==> src/rtl/tinyalu_if.sv <==
// Command/response bundle between a tinyalu initiator (BFM) and the responder.
interface tinyalu_if #(
  parameter int unsigned DATA_W = 8
);
  logic                  start;
  logic [2:0]            op;
  logic [DATA_W-1:0]     A;
  logic [DATA_W-1:0]     B;
  logic                  done;
  logic [2*DATA_W-1:0]   result;
  logic                  busy;
  logic                  err;

  modport master (output start, op, A, B, input done, result, busy, err);
  modport slave  (input start, op, A, B, output done, result, busy, err);
endinterface

==> src/rtl/tinyalu_responder.sv <==
// tinyalu responder: accepts a start/done command, executes add/and/xor in one
// cycle or mul by iterative shift-add, and returns the result with a done pulse.
module tinyalu_responder #(
  parameter int unsigned DATA_W   = 8,
  parameter int unsigned MUL_ITER = DATA_W
) (
  input  logic     clk,
  input  logic     reset_n,
  tinyalu_if.slave bus
);

  localparam int unsigned RES_W = 2 * DATA_W;
  localparam int unsigned CNT_W = (MUL_ITER > 1) ? $clog2(MUL_ITER) : 1;

  localparam logic [2:0] IDLE = 3'd0;
  localparam logic [2:0] EXEC = 3'd1;
  localparam logic [2:0] MUL  = 3'd2;
  localparam logic [2:0] DONE = 3'd3;
  localparam logic [2:0] HOLD = 3'd4;

  localparam logic [2:0] OP_NOP = 3'b000;
  localparam logic [2:0] OP_ADD = 3'b001;
  localparam logic [2:0] OP_AND = 3'b010;
  localparam logic [2:0] OP_XOR = 3'b011;
  localparam logic [2:0] OP_MUL = 3'b100;

  localparam logic [CNT_W-1:0] CNT_LAST = CNT_W'(MUL_ITER - 1);

  logic [2:0]        state_q,  state_d;
  logic [2:0]        op_q,     op_d;
  logic [DATA_W-1:0] a_q,      a_d;
  logic [DATA_W-1:0] b_q,      b_d;
  logic [CNT_W-1:0]  cnt_q,    cnt_d;
  logic [RES_W-1:0]  acc_q,    acc_d;
  logic [RES_W-1:0]  result_q, result_d;
  logic              done_q,   done_d;
  logic              busy_q,   busy_d;
  logic              err_q,    err_d;
  logic [RES_W-1:0]  mul_sum;

  // State, latched command and registered outputs
  always_ff @(posedge clk or negedge reset_n) begin
    if (!reset_n) begin
      state_q  <= IDLE;
      op_q     <= '0;
      a_q      <= '0;
      b_q      <= '0;
      cnt_q    <= '0;
      acc_q    <= '0;
      result_q <= '0;
      done_q   <= 1'b0;
      busy_q   <= 1'b0;
      err_q    <= 1'b0;
    end else begin
      state_q  <= state_d;
      op_q     <= op_d;
      a_q      <= a_d;
      b_q      <= b_d;
      cnt_q    <= cnt_d;
      acc_q    <= acc_d;
      result_q <= result_d;
      done_q   <= done_d;
      busy_q   <= busy_d;
      err_q    <= err_d;
    end
  end

  // Next-state and next-output logic; done is raised one cycle after DONE is entered
  always_comb begin
    state_d  = state_q;
    op_d     = op_q;
    a_d      = a_q;
    b_d      = b_q;
    cnt_d    = cnt_q;
    acc_d    = acc_q;
    result_d = result_q;
    done_d   = 1'b0;
    busy_d   = busy_q;
    err_d    = err_q;
    mul_sum  = acc_q + (b_q[cnt_q] ? (RES_W'(a_q) << cnt_q) : RES_W'(0));

    case (state_q)
      IDLE: begin
        if (bus.start) begin
          op_d    = bus.op;
          a_d     = bus.A;
          b_d     = bus.B;
          busy_d  = 1'b1;
          err_d   = 1'b0;
          cnt_d   = '0;
          acc_d   = '0;
          state_d = (bus.op == OP_MUL) ? MUL : EXEC;
        end
      end
      EXEC: begin
        if (!bus.start) begin
          state_d = IDLE;
          busy_d  = 1'b0;
        end else begin
          case (op_q)
            OP_NOP:  result_d = result_q;
            OP_ADD:  result_d = RES_W'(a_q) + RES_W'(b_q);
            OP_AND:  result_d = RES_W'(a_q & b_q);
            OP_XOR:  result_d = RES_W'(a_q ^ b_q);
            default: begin
              result_d = '0;
              err_d    = 1'b1;
            end
          endcase
          state_d = DONE;
        end
      end
      MUL: begin
        if (!bus.start) begin
          state_d = IDLE;
          busy_d  = 1'b0;
        end else begin
          acc_d = mul_sum;
          cnt_d = cnt_q + CNT_W'(1);
          if (cnt_q == CNT_LAST) begin
            result_d = mul_sum;
            state_d  = DONE;
          end
        end
      end
      DONE: begin
        done_d  = 1'b1;
        state_d = HOLD;
      end
      HOLD: begin
        // A still-asserted start is the old command; wait for it to drop
        if (!bus.start) begin
          state_d = IDLE;
          busy_d  = 1'b0;
        end
      end
      default: begin
        state_d = IDLE;
        busy_d  = 1'b0;
      end
    endcase
  end

  assign bus.done   = done_q;
  assign bus.result = result_q;
  assign bus.busy   = busy_q;
  assign bus.err    = err_q;

endmodule

==> src/flat_wrapper.sv <==
// flat-port wrapper written by rule: the top's interface ports become plain ports
module tinyalu_responder_flat 
#(
  parameter int unsigned DATA_W   = 8,
  parameter int unsigned MUL_ITER = DATA_W
)
  (clk, reset_n, bus_start, bus_op, bus_A, bus_B, bus_done, bus_result, bus_busy, bus_err);
  tinyalu_if #(.DATA_W(DATA_W)) bus_i ();
  input  logic clk;
  input  logic reset_n;
  input wire logic [$bits(bus_i.start)-1:0] bus_start;
  input wire logic [$bits(bus_i.op)-1:0] bus_op;
  input wire logic [$bits(bus_i.A)-1:0] bus_A;
  input wire logic [$bits(bus_i.B)-1:0] bus_B;
  output wire logic [$bits(bus_i.done)-1:0] bus_done;
  output wire logic [$bits(bus_i.result)-1:0] bus_result;
  output wire logic [$bits(bus_i.busy)-1:0] bus_busy;
  output wire logic [$bits(bus_i.err)-1:0] bus_err;
  assign bus_i.start = bus_start;
  assign bus_i.op = bus_op;
  assign bus_i.A = bus_A;
  assign bus_i.B = bus_B;
  assign bus_done = bus_i.done;
  assign bus_result = bus_i.result;
  assign bus_busy = bus_i.busy;
  assign bus_err = bus_i.err;
  tinyalu_responder #(.DATA_W(DATA_W), .MUL_ITER(MUL_ITER)) u_core (.clk(clk), .reset_n(reset_n), .bus(bus_i));
endmodule
==> config.mk <==
export PLATFORM = ihp-sg13g2
export DESIGN_NAME = tinyalu_responder_flat
export DESIGN_NICKNAME = d
export VERILOG_FILES = /design/src/rtl/tinyalu_if.sv /design/src/rtl/tinyalu_responder.sv /design/src/flat_wrapper.sv
export SDC_FILE = /design/constraint.sdc
export NUM_CORES = 1
export LEC_CHECK = 0
export BUFFER_PORTS_ARGS = -buffer_cell sg13g2_buf_2
export CAP_MARGIN = 20
export CORE_MARGIN = 20
export CORE_UTILIZATION = 35
export CTS_BUF_LIST = sg13g2_buf_4
export CTS_CLUSTER_SIZE = 4
export DETAILED_ROUTE_END_ITERATION = 6
export SETUP_SLACK_MARGIN = 0.1
export SLEW_MARGIN = 30
export SYNTH_ARGS = -nofsm -noshare
export SYNTH_HDL_FRONTEND = slang
export SYNTH_SLANG_ARGS = --single-unit
==> constraint.sdc <==
create_clock -name clk -period 2.5 [get_ports clk]
set_clock_uncertainty 0.15 [all_clocks]
set_input_delay 0.25 -clock clk [delete_from_list [all_inputs] [get_ports clk]]
set_output_delay 0.25 -clock clk [all_outputs]
set_load 0.05 [all_outputs]
After elaboration in Yosys (flattened, before gate mapping)
Index checks and enable logic that the tools add are counted.

storage, ports and cells
  bits in registers = 60
  word-level logic and storage cells = 78
  output and inout bits = 19
  bits of input ports = 22

operators by class
  eq/ne operators = 18
  order comparisons = 1
  mux-type cells = 29
  shift operators = 1
  reductions and logical operators = 13
  $add $sub $neg = 3
  bitwise gates (word level) = 3

operators by type and width
  kind                count
  $mux 16             6
  $pmux 16 s2         2
  $pmux 16 s4         1
  $mux 3              6
  $add 16x16->16      1
  $shl 8x3->16        1
  $pmux 3 s5          1
  $ne 2x2->1 const B  7
  $eq 3x2->1 const B  4
  $add 8x8->9         1
  $eq 3x3->1 const B  3
  $reduce_and 3->1    3
  $and 8x8->8         1
  $xor 8x8->8         1
  $mux 1              7
  $eq 3x1->1 const B  2
  $logic_not 3->1     2
  $pmux 3 s2          1
  $reduce_bool 2->1   3
  $reduce_and 5->1    1
  $lt 3x4->1 const B  1
  $mux 2              2
  $reduce_and 4->1    1
  $reduce_or 4->1     1
  other kinds (9)     9

Logic depth before layout (Yosys ltp)
Gate-level depths: netlist of run 1.

  depth in word-level cells = 7
  gate-level depth with buffers = 17
  gate-level depth less buffers = 13

Worst setup path after synthesis of run 1
No wires, ideal clock.

  path type = reg2reg
  from = register u_core.cnt_q[0]
  to = register u_core.result_q[14], in the netlist u_core.bus.result[14]
  arrival time = 2.206 ns
  slack = 0.013 ns
  data required time = 2.218 ns
  stages on the path, launching flop included = 18
  clock period less this slack = 2.487 ns
  path through = dfrbpq_1 > buf_16 > mux4_1 > mux2_1 > buf_4 > and2_1 > buf_4 > o21ai_1 > nand2_1 > a221oi_1 > a221oi_1 > or3_2 > buf_8 > a221oi_1 > a221oi_1 > xor2_1 > xnor2_1 > o21ai_1

on the way
  longest elaborated chain between the ends = 7
  elaborated cells between the ends (all ways) = 11
  classes of those cells = 1 x add/sub; 2 x eq/ne; 1 x shift; 6 x mux; 1 x reduce/logical

ends and longest elaborated chain
  element                       RTL line                  RTL
  start, declared               tinyalu_responder.sv:33   logic [CNT_W-1:0] cnt_q, cnt_d;
  start signal, assigned        tinyalu_responder.sv:59   cnt_q <= cnt_d;
  $bmux 1 s3                    tinyalu_responder.sv:80   mul_sum = acc_q + (b_q[cnt_q] ? (RES_W'(a_q) << cnt_q) : RES_W'(0));
  $mux 1 (not written as such)  tinyalu_responder.sv:80
  $mux 16                       tinyalu_responder.sv:80
  $add 16x16->16                tinyalu_responder.sv:80
  $mux 16                       tinyalu_responder.sv:120  if (cnt_q == CNT_LAST) begin
  $mux 16                       tinyalu_responder.sv:114  if (!bus.start) begin
  $pmux 16 s2                   tinyalu_responder.sv:82   case (state_q)
  end signal, assigned          tinyalu_responder.sv:61   result_q <= result_d;
  end, declared                 tinyalu_responder.sv:35   logic [RES_W-1:0] result_q, result_d;

Parallel ways exist; a longest one is shown, timed or not. The select of a mux whose other input is x is not followed.
A chain may end at the register's enable or synchronous reset.

Worst setup path after layout of run 1
  from = register u_core.cnt_q[0]
  to = register u_core.result_q[5], in the netlist u_core.bus.result[5]

The elaborated chain is that of the path after synthesis.

==> qor.yml, run 1 <==
run_status:
  status: "finished, violations left"
  violations: "fanout limit, setup timing"
detailed_routing:
  drt_iter0_drc: 241
  vias: 4328
  ant_nets: 0
  wirelength_um: 17660
  routed_via_density: 6.165
  detail_route.wl_per_cell_um: 25.15
  drc: 0
  first_pass_iters: 4
yosys:
  yosysSeqAreaShare_pct: 36.49
  synthesis.nets: 565
  synthTopCellsByCount: "o21ai_1, dfrbpq_1, nand2_1"
  synth_area_per_cell_um2: 14.84
  yosysTopAreaCell: "dfrbpq_1"
  syn_inst: 543
  synth_compound_area_share_pct: 15.15
  synth_xor_area_share_pct: 6.667
  netlist.area_leader.share_pct: 36.49
  netlist_top_cells_area: "dfrbpq_1, mux2_1, o21ai_1, nand2_1, xnor2_1"
  synthFlopType: "dfrbpq_1"
  synth_comb_area_leader: "simple AND/OR/NAND/NOR gates"
  synthesis.area_um2: 8056
  yosys.cell_types.count: 31
  synth_most_common_cell: "o21ai_1"
  synth_mux_area_share_pct: 12.12
  ys_ff_latch: 60
  yosys_warnings: 1
  synth-simple-area-share_pct: 21.58
flow_run:
  maxCapViolCount: 0
floorplanning:
  fp.dieW_um: 191.7
  num_rows: 39
  die_area_um2: 36750
  die_h_um: 191.7
  tapCellCount: 0
  core_area_um2: 22290
  ioPinCount: 41
  initial_utilization_pct: 36.14
setup_path:
  cpMaxStageDelayCell: "mux4_1"
  worst_setup_path_start_kind: "flop"
  slowest_delay_ps: 220
  cp.arrival_ps: 2690
  cp_num_buf_inv: 16
  crit_fanout: 7
  critPathTopFamily: "buffers and inverters"
  critPathMostFrequentCell: "buf_1"
  cp_cell_sequence: "buf_8 > buf_2 > mux4_1 > nand3_1 > buf_1 > nand3_1 > buf_1 > buf_1 > buf_1 > buf_1 > buf_1 > buf_1 > buf_1 > buf_1 > buf_1 > buf_1 > buf_1 > buf_1 > buf_1 > nor2b_2 > xor2_1 > nand2_2 > o21ai_1 > mux2_1"
  worstSetupStartpoint: "u_core.cnt_q[0]"
  cp-end-kind: "flop"
  worstSetupPathType: "flop to flop"
  worstReg2RegStart: "u_core.cnt_q[0]"
  cp.required_ps: 2520
global_routing:
  grt_pass1_vias: 4256
  grt_max_degree: 17
  antenna_found_initial: 0
  grt.overflow.total: 0
  grt_pass1_wl_um: 27220
  grt_usage_pct: 6.419
place:
  place_hpwl_um: 13470
  routabilityCongestion: 0.5074
  io_buffers: 40
sta:
  drv_slew: 0
  setup_ws_ps: -175.5
  min_period_over_period_pct: 107.0
  tightest_slew_ps: 350.9
  slew_headroom_pct: 86.00
  setup_viol: 10
  post-route-min-period_ps: 2676
  finalHoldViolations: 0
  rsz0062_at_grt: "yes"
  fmax_ghz: 0.3738
  drv_fanout: 1
hold_path:
  hp-start: "bus_op[1]"
  hold_path_class: "input port to flop"
clock_tree:
  cts_sinks: 60
  clock_latency_ps: 290
  cts_inserted_buffers: 17
  cts_buffer_depth: 2
  cts.clk_slew.worst_paths_ps: 40
  cts_tree: "built"
  cts_root_buffer: "buf_4"
  htreeDepth: 4
finish:
  layout.nets: 722
  n_antenna_cell: 0
  utilization_pct: 42.83
  syn_to_final_growth_pct: 18.51
  drive_gt1_share_pct: 12.25
  nFillCells: 1351
power:
  peakVddDrop_mv: 4.424
  finalPower_uw: 4252
  powerDensity_nw_per_um2: 445.3
  leakagePower_uw: 0.8506
## worst register-to-register path, stage by stage (launching register included)
cell      delay, ps
dfrbpq_2        210
buf_8            90
buf_2            80
mux4_1          220
nand3_1         110
buf_1           110
nand3_1          80
buf_1            90
buf_1            70
buf_1            70
buf_1            70
buf_1            70
buf_1            60
buf_1            60
buf_1            70
buf_1            80
buf_1            80
buf_1            80
buf_1            70
buf_1            90
nor2b_2         140
xor2_1          140
nand2_2          80
o21ai_1          70
mux2_1          120
## layout by cell type, fill, tap and decap left out, types with 5 or more instances in the layout
cell type and instances:
nor3_1 11, buf_2 47, a21oi_1 25, o21ai_1 65
nand2_1 54, a21oi_2 6, xor2_1 11, dfrbpq_1 58
or3_1 5, buf_4 18, mux4_1 8, nor2b_1 10
nand3_1 17, nor2_1 32, a21o_1 9, or2_1 6
xnor2_1 26, inv_1 28, nand2b_1 21, a221oi_1 5
buf_1 120, a22oi_1 15, dlygate4sd3_1 18, nand4_1 6
mux2_1 37, and2_1 20
## where the power goes
group | internal, uW | switching [uW] | total [uW]
registers | 1640 | 156 | 1790
clock network | 251 | 237 | 489
logic | 897 | 1070 | 1970
## registers in the layout (all words and copies together), names as in the netlist
register           count
u_core.a_q             8
u_core.acc_q          16
u_core.bus.err         1
u_core.op_q            3
u_core.b_q             8
u_core.bus.result     16
u_core.bus.done        1
u_core.cnt_q           3
u_core.state_q         3
u_core.bus.busy        1
## final timing paths
check                                         to  slack (ps)  depth (start not counted)
min                               u_core.op_q[1]          30                          2
max in group asynchronous  u_core.bus.result[13]        1440                          4
max                         u_core.bus.result[5]        -180                         24
min reg2reg                       u_core.bus.err         140                          2
min in group asynchronous         u_core.bus.err          60                          1
max reg2reg                 u_core.bus.result[5]        -180                         24
## per-layer routing
metal,vias up,track usage [%],wire length (um)
Metal1,2222,-,-
Metal3,131,9.668,7283
Metal5,-,0,0
Metal4,0,0.2206,909
Metal2,1975,16.62,9463
## through the flow
stage	instances	cell area, um2	hold slack [ps]	setup TNS [ps]	setup WS (ps)
final	702	9547	30.57	-539.8	-175.5
after global routing	702	9547	4.951	-2663	-324.6
after CTS	678	9279	1.763	0	43.97
after detailed placement	621	8582	132.9	-115.3	-42.81
after global placement	621	8582	128.3	0	60.27
after floorplan	543	8058	121.5	0	67.30
## logic make-up after synthesis
group	after synthesis
multiplexers	45
buffers and inverters	75
AO/OA/AOI/OAI	125
AND/OR/NAND/NOR	201
flip-flops	60
XOR/XNOR	37
## cell type report
type                       instances  area [um2]  area share [%]
timing repair buffer             188        1653           17.31
multi-input combinational        408        4545           47.61
clock buffer                      17       246.8           2.585
inverter                          25       137.9           1.444
clock inverter                     4       21.77          0.2281
sequential                        60        2943           30.82
## what timing repair did
item	in CTS	in global routing
hold buffers	14	4
pin swaps	16	12
resized for setup	8	13
setup buffers	22	20
setup endpoints to repair	8	16
endpoints found under the hold margin	14	4
Note: power is estimated with default switching activity, not from simulation.
==> run 2: changes to the inputs <==
SETUP_SLACK_MARGIN = 0.2   (was 0.1)
==> run 2 against run 1 <==
Net effect: fmax grew 3.4%; critical endpoint is now u_core.acc_q[15]; cell count is 1.6% lower; the flow still finishes with violations (fanout limit, setup timing); non-clock buffer count shrank 22; combinational power is 3% lower; largest power group unchanged; sequential share of layout area up 0.16 points.
==> qor.yml, run 2 (synthesis results as in run 1) <==
clock_tree:
  cts_inserted_buffers: 17  # unchanged
  cts_root_buffer: "buf_4"
  clock_latency_ps: 280  # about the same
  htreeDepth: 4  # unchanged
  cts.clk_slew.worst_paths_ps: 40  # about the same
  cts_tree: "built"
  cts_buffer_depth: 2  # unchanged
  cts_sinks: 60  # unchanged
setup_path:
  worstSetupPathType: "flop to flop"
  cp.arrival_ps: 2590  # -100 ps
  reg2reg_depth: 19  # -21%
  worst_setup_path_start_kind: "flop"
  crit_fanout: 8  # +1
  rrSetupSlack_ps: -90  # +90 ps
  cp.required_ps: 2500  # -20 ps
  cp-end-kind: "flop"
power:
  peakVddDrop_mv: 7.619  # +72%
  leakagePower_uw: 0.8471  # -0.42%
  finalPower_uw: 4240  # -0.28%
  powerDensity_nw_per_um2: 446.6  # +0.30%
place:
  place_hpwl_um: 13320  # -1.1%
  place_ws_ps: -298.3  # -255.5 ps
  place_area_um2: 8622  # +0.47%
  io_buffers: 40  # unchanged
  routabilityCongestion: 0.5099  # +0.49%
sta:
  fmax_ghz: 0.3865  # +3.4%
  min_period_over_period_pct: 103.5  # -3.5 points
  drv_slew: 0  # unchanged
  drv_fanout: 1  # unchanged
  slew_headroom_pct: 84.90  # -1.1 points
  setup_viol: 9  # -1
  rsz0062_at_grt: "yes"
  hold_slack_ps: 54.00  # +23.44 ps
  tns_ps: -569.4  # -29.57 ps
  tightest_slew_ps: 378.5  # +27.58 ps
  finalHoldViolations: 0  # unchanged
  post-route-min-period_ps: 2588  # -87.84 ps
  setup_ws_ps: -87.66  # +87.84 ps
global_routing:
  antenna_found_initial: 0  # unchanged
  grt_pass1_wl_um: 26900  # -1.2%
  grt_max_degree: 17  # unchanged
  grt_usage_pct: 6.320  # -0.099 points
  grt_pass1_vias: 4201  # -1.3%
  grt.overflow.total: 0  # unchanged
detailed_routing:
  drc: 0  # unchanged
  wirelength_um: 17240  # -2.4%
  routed_via_density: 6.136  # -0.47%
  first_pass_iters: 4  # unchanged
  ant_nets: 0  # unchanged
  vias: 4240  # -2.0%
  detail_route.wl_per_cell_um: 24.95  # -0.82%
  drt_iter0_drc: 204  # -15%
run_status:
  status: "finished, violations left"
  violations: "fanout limit, setup timing"
finish:
  n_antenna_cell: 0  # unchanged
  final_cell_mix: "buf_1, o21ai_1, dfrbpq_1"
  nFillCells: 1397  # +3.4%
  layout.nets: 700  # -3.0%
  drive_gt1_share_pct: 12.88  # +0.63 points
  layout.area.seq_um2: 2941  # about the same
  multiInputGateArea_um2: 4516  # -0.64%
  final_area_um2: 9493  # -0.57%
  layout_commonest_cell: "buf_1"
  syn_to_final_growth_pct: 17.84
floorplanning:
  initial_utilization_pct: 36.14  # unchanged
  core_area_um2: 22290  # unchanged
  num_rows: 39  # unchanged
  ioPinCount: 41  # unchanged
  tapCellCount: 0  # unchanged
  die_h_um: 191.7  # unchanged
  die_area_um2: 36750  # unchanged
  fp.dieW_um: 191.7  # unchanged
flow_run:
  maxCapViolCount: 0  # unchanged
hold_path:
  hold_path_class: "input port to asynchronous set/reset pin"
## run 2: cell count changes in the layout (fill, tap and decap cells not counted), sizes merged
| cell | previous run | this run |
|---|---|---|
| buf | 187 | 164 |
| inv | 29 | 40 |
| dlygate4sd3 | 18 | 19 |
## run 2: power by group
group | internal, uW | switching (uW)
clock | 265 | 269
sequential | 1640 | 161
combinational | 893 | 1010
## run 2: path summary, 6_finish.rpt
path                                        from                     to
max reg2reg                      u_core.cnt_q[0]       u_core.acc_q[15]
max in group asynchronous                reset_n  u_core.bus.result[14]
max                              u_core.cnt_q[0]       u_core.acc_q[15]
min reg2reg                u_core.bus.result[15]  u_core.bus.result[15]
min in group clk                       bus_start      u_core.state_q[1]
min                                      reset_n        u_core.cnt_q[0]
## run 2: worst max-delay path, cell delays in order (launching register included)
cell      delay [ps]
dfrbpq_2         200
buf_8             80
buf_16            70
mux2_1           170
buf_2             90
buf_8             70
a22oi_1          120
nor2_1            80
o21ai_1          220
buf_2            140
o21ai_1           60
or2_1            120
or3_2            200
a221oi_1         170
a221oi_1          70
buf_2            110
buf_1             70
a21oi_2          100
a21oi_2           80
o21ai_1           90
## run 2: routing by layer
layer	track usage, %	routed length [um]	share of wire [%]	up-vias
Metal5	0	0	0	-
Metal4	0	700	4.1	0
Metal3	9.753	7212	42	101
Metal2	16.27	9323	54	1941
Metal1	-	-	-	2198
## run 2: area by class of cell
type / count / share of cell area, %
multi-input combinational: 408 / 47.57
sequential: 60 / 30.98
timing repair buffer: 166 / 16.55
clock buffer: 17 / 2.599
inverter: 25 / 1.433
clock inverter: 15 / 0.8601
## run 2: what timing repair did
action | CTS | global route
resized for setup | 9 | 12
endpoints found under the hold margin | 13 | 6
hold buffers | 13 | 6
endpoints found under the setup margin | 15 | 17
pin swaps | 13 | 13
setup buffers | 8 | 8
## run 2: through the flow
| step | instances | util (%) |
|---|---|---|
| after global placement | 623 | 38.65 |
| after floorplan | 543 | - |
| after global routing | 691 | 42.59 |
| final | 691 | 42.59 |
| after CTS | 677 | 41.63 |
| after detailed placement | 624 | 38.68 |
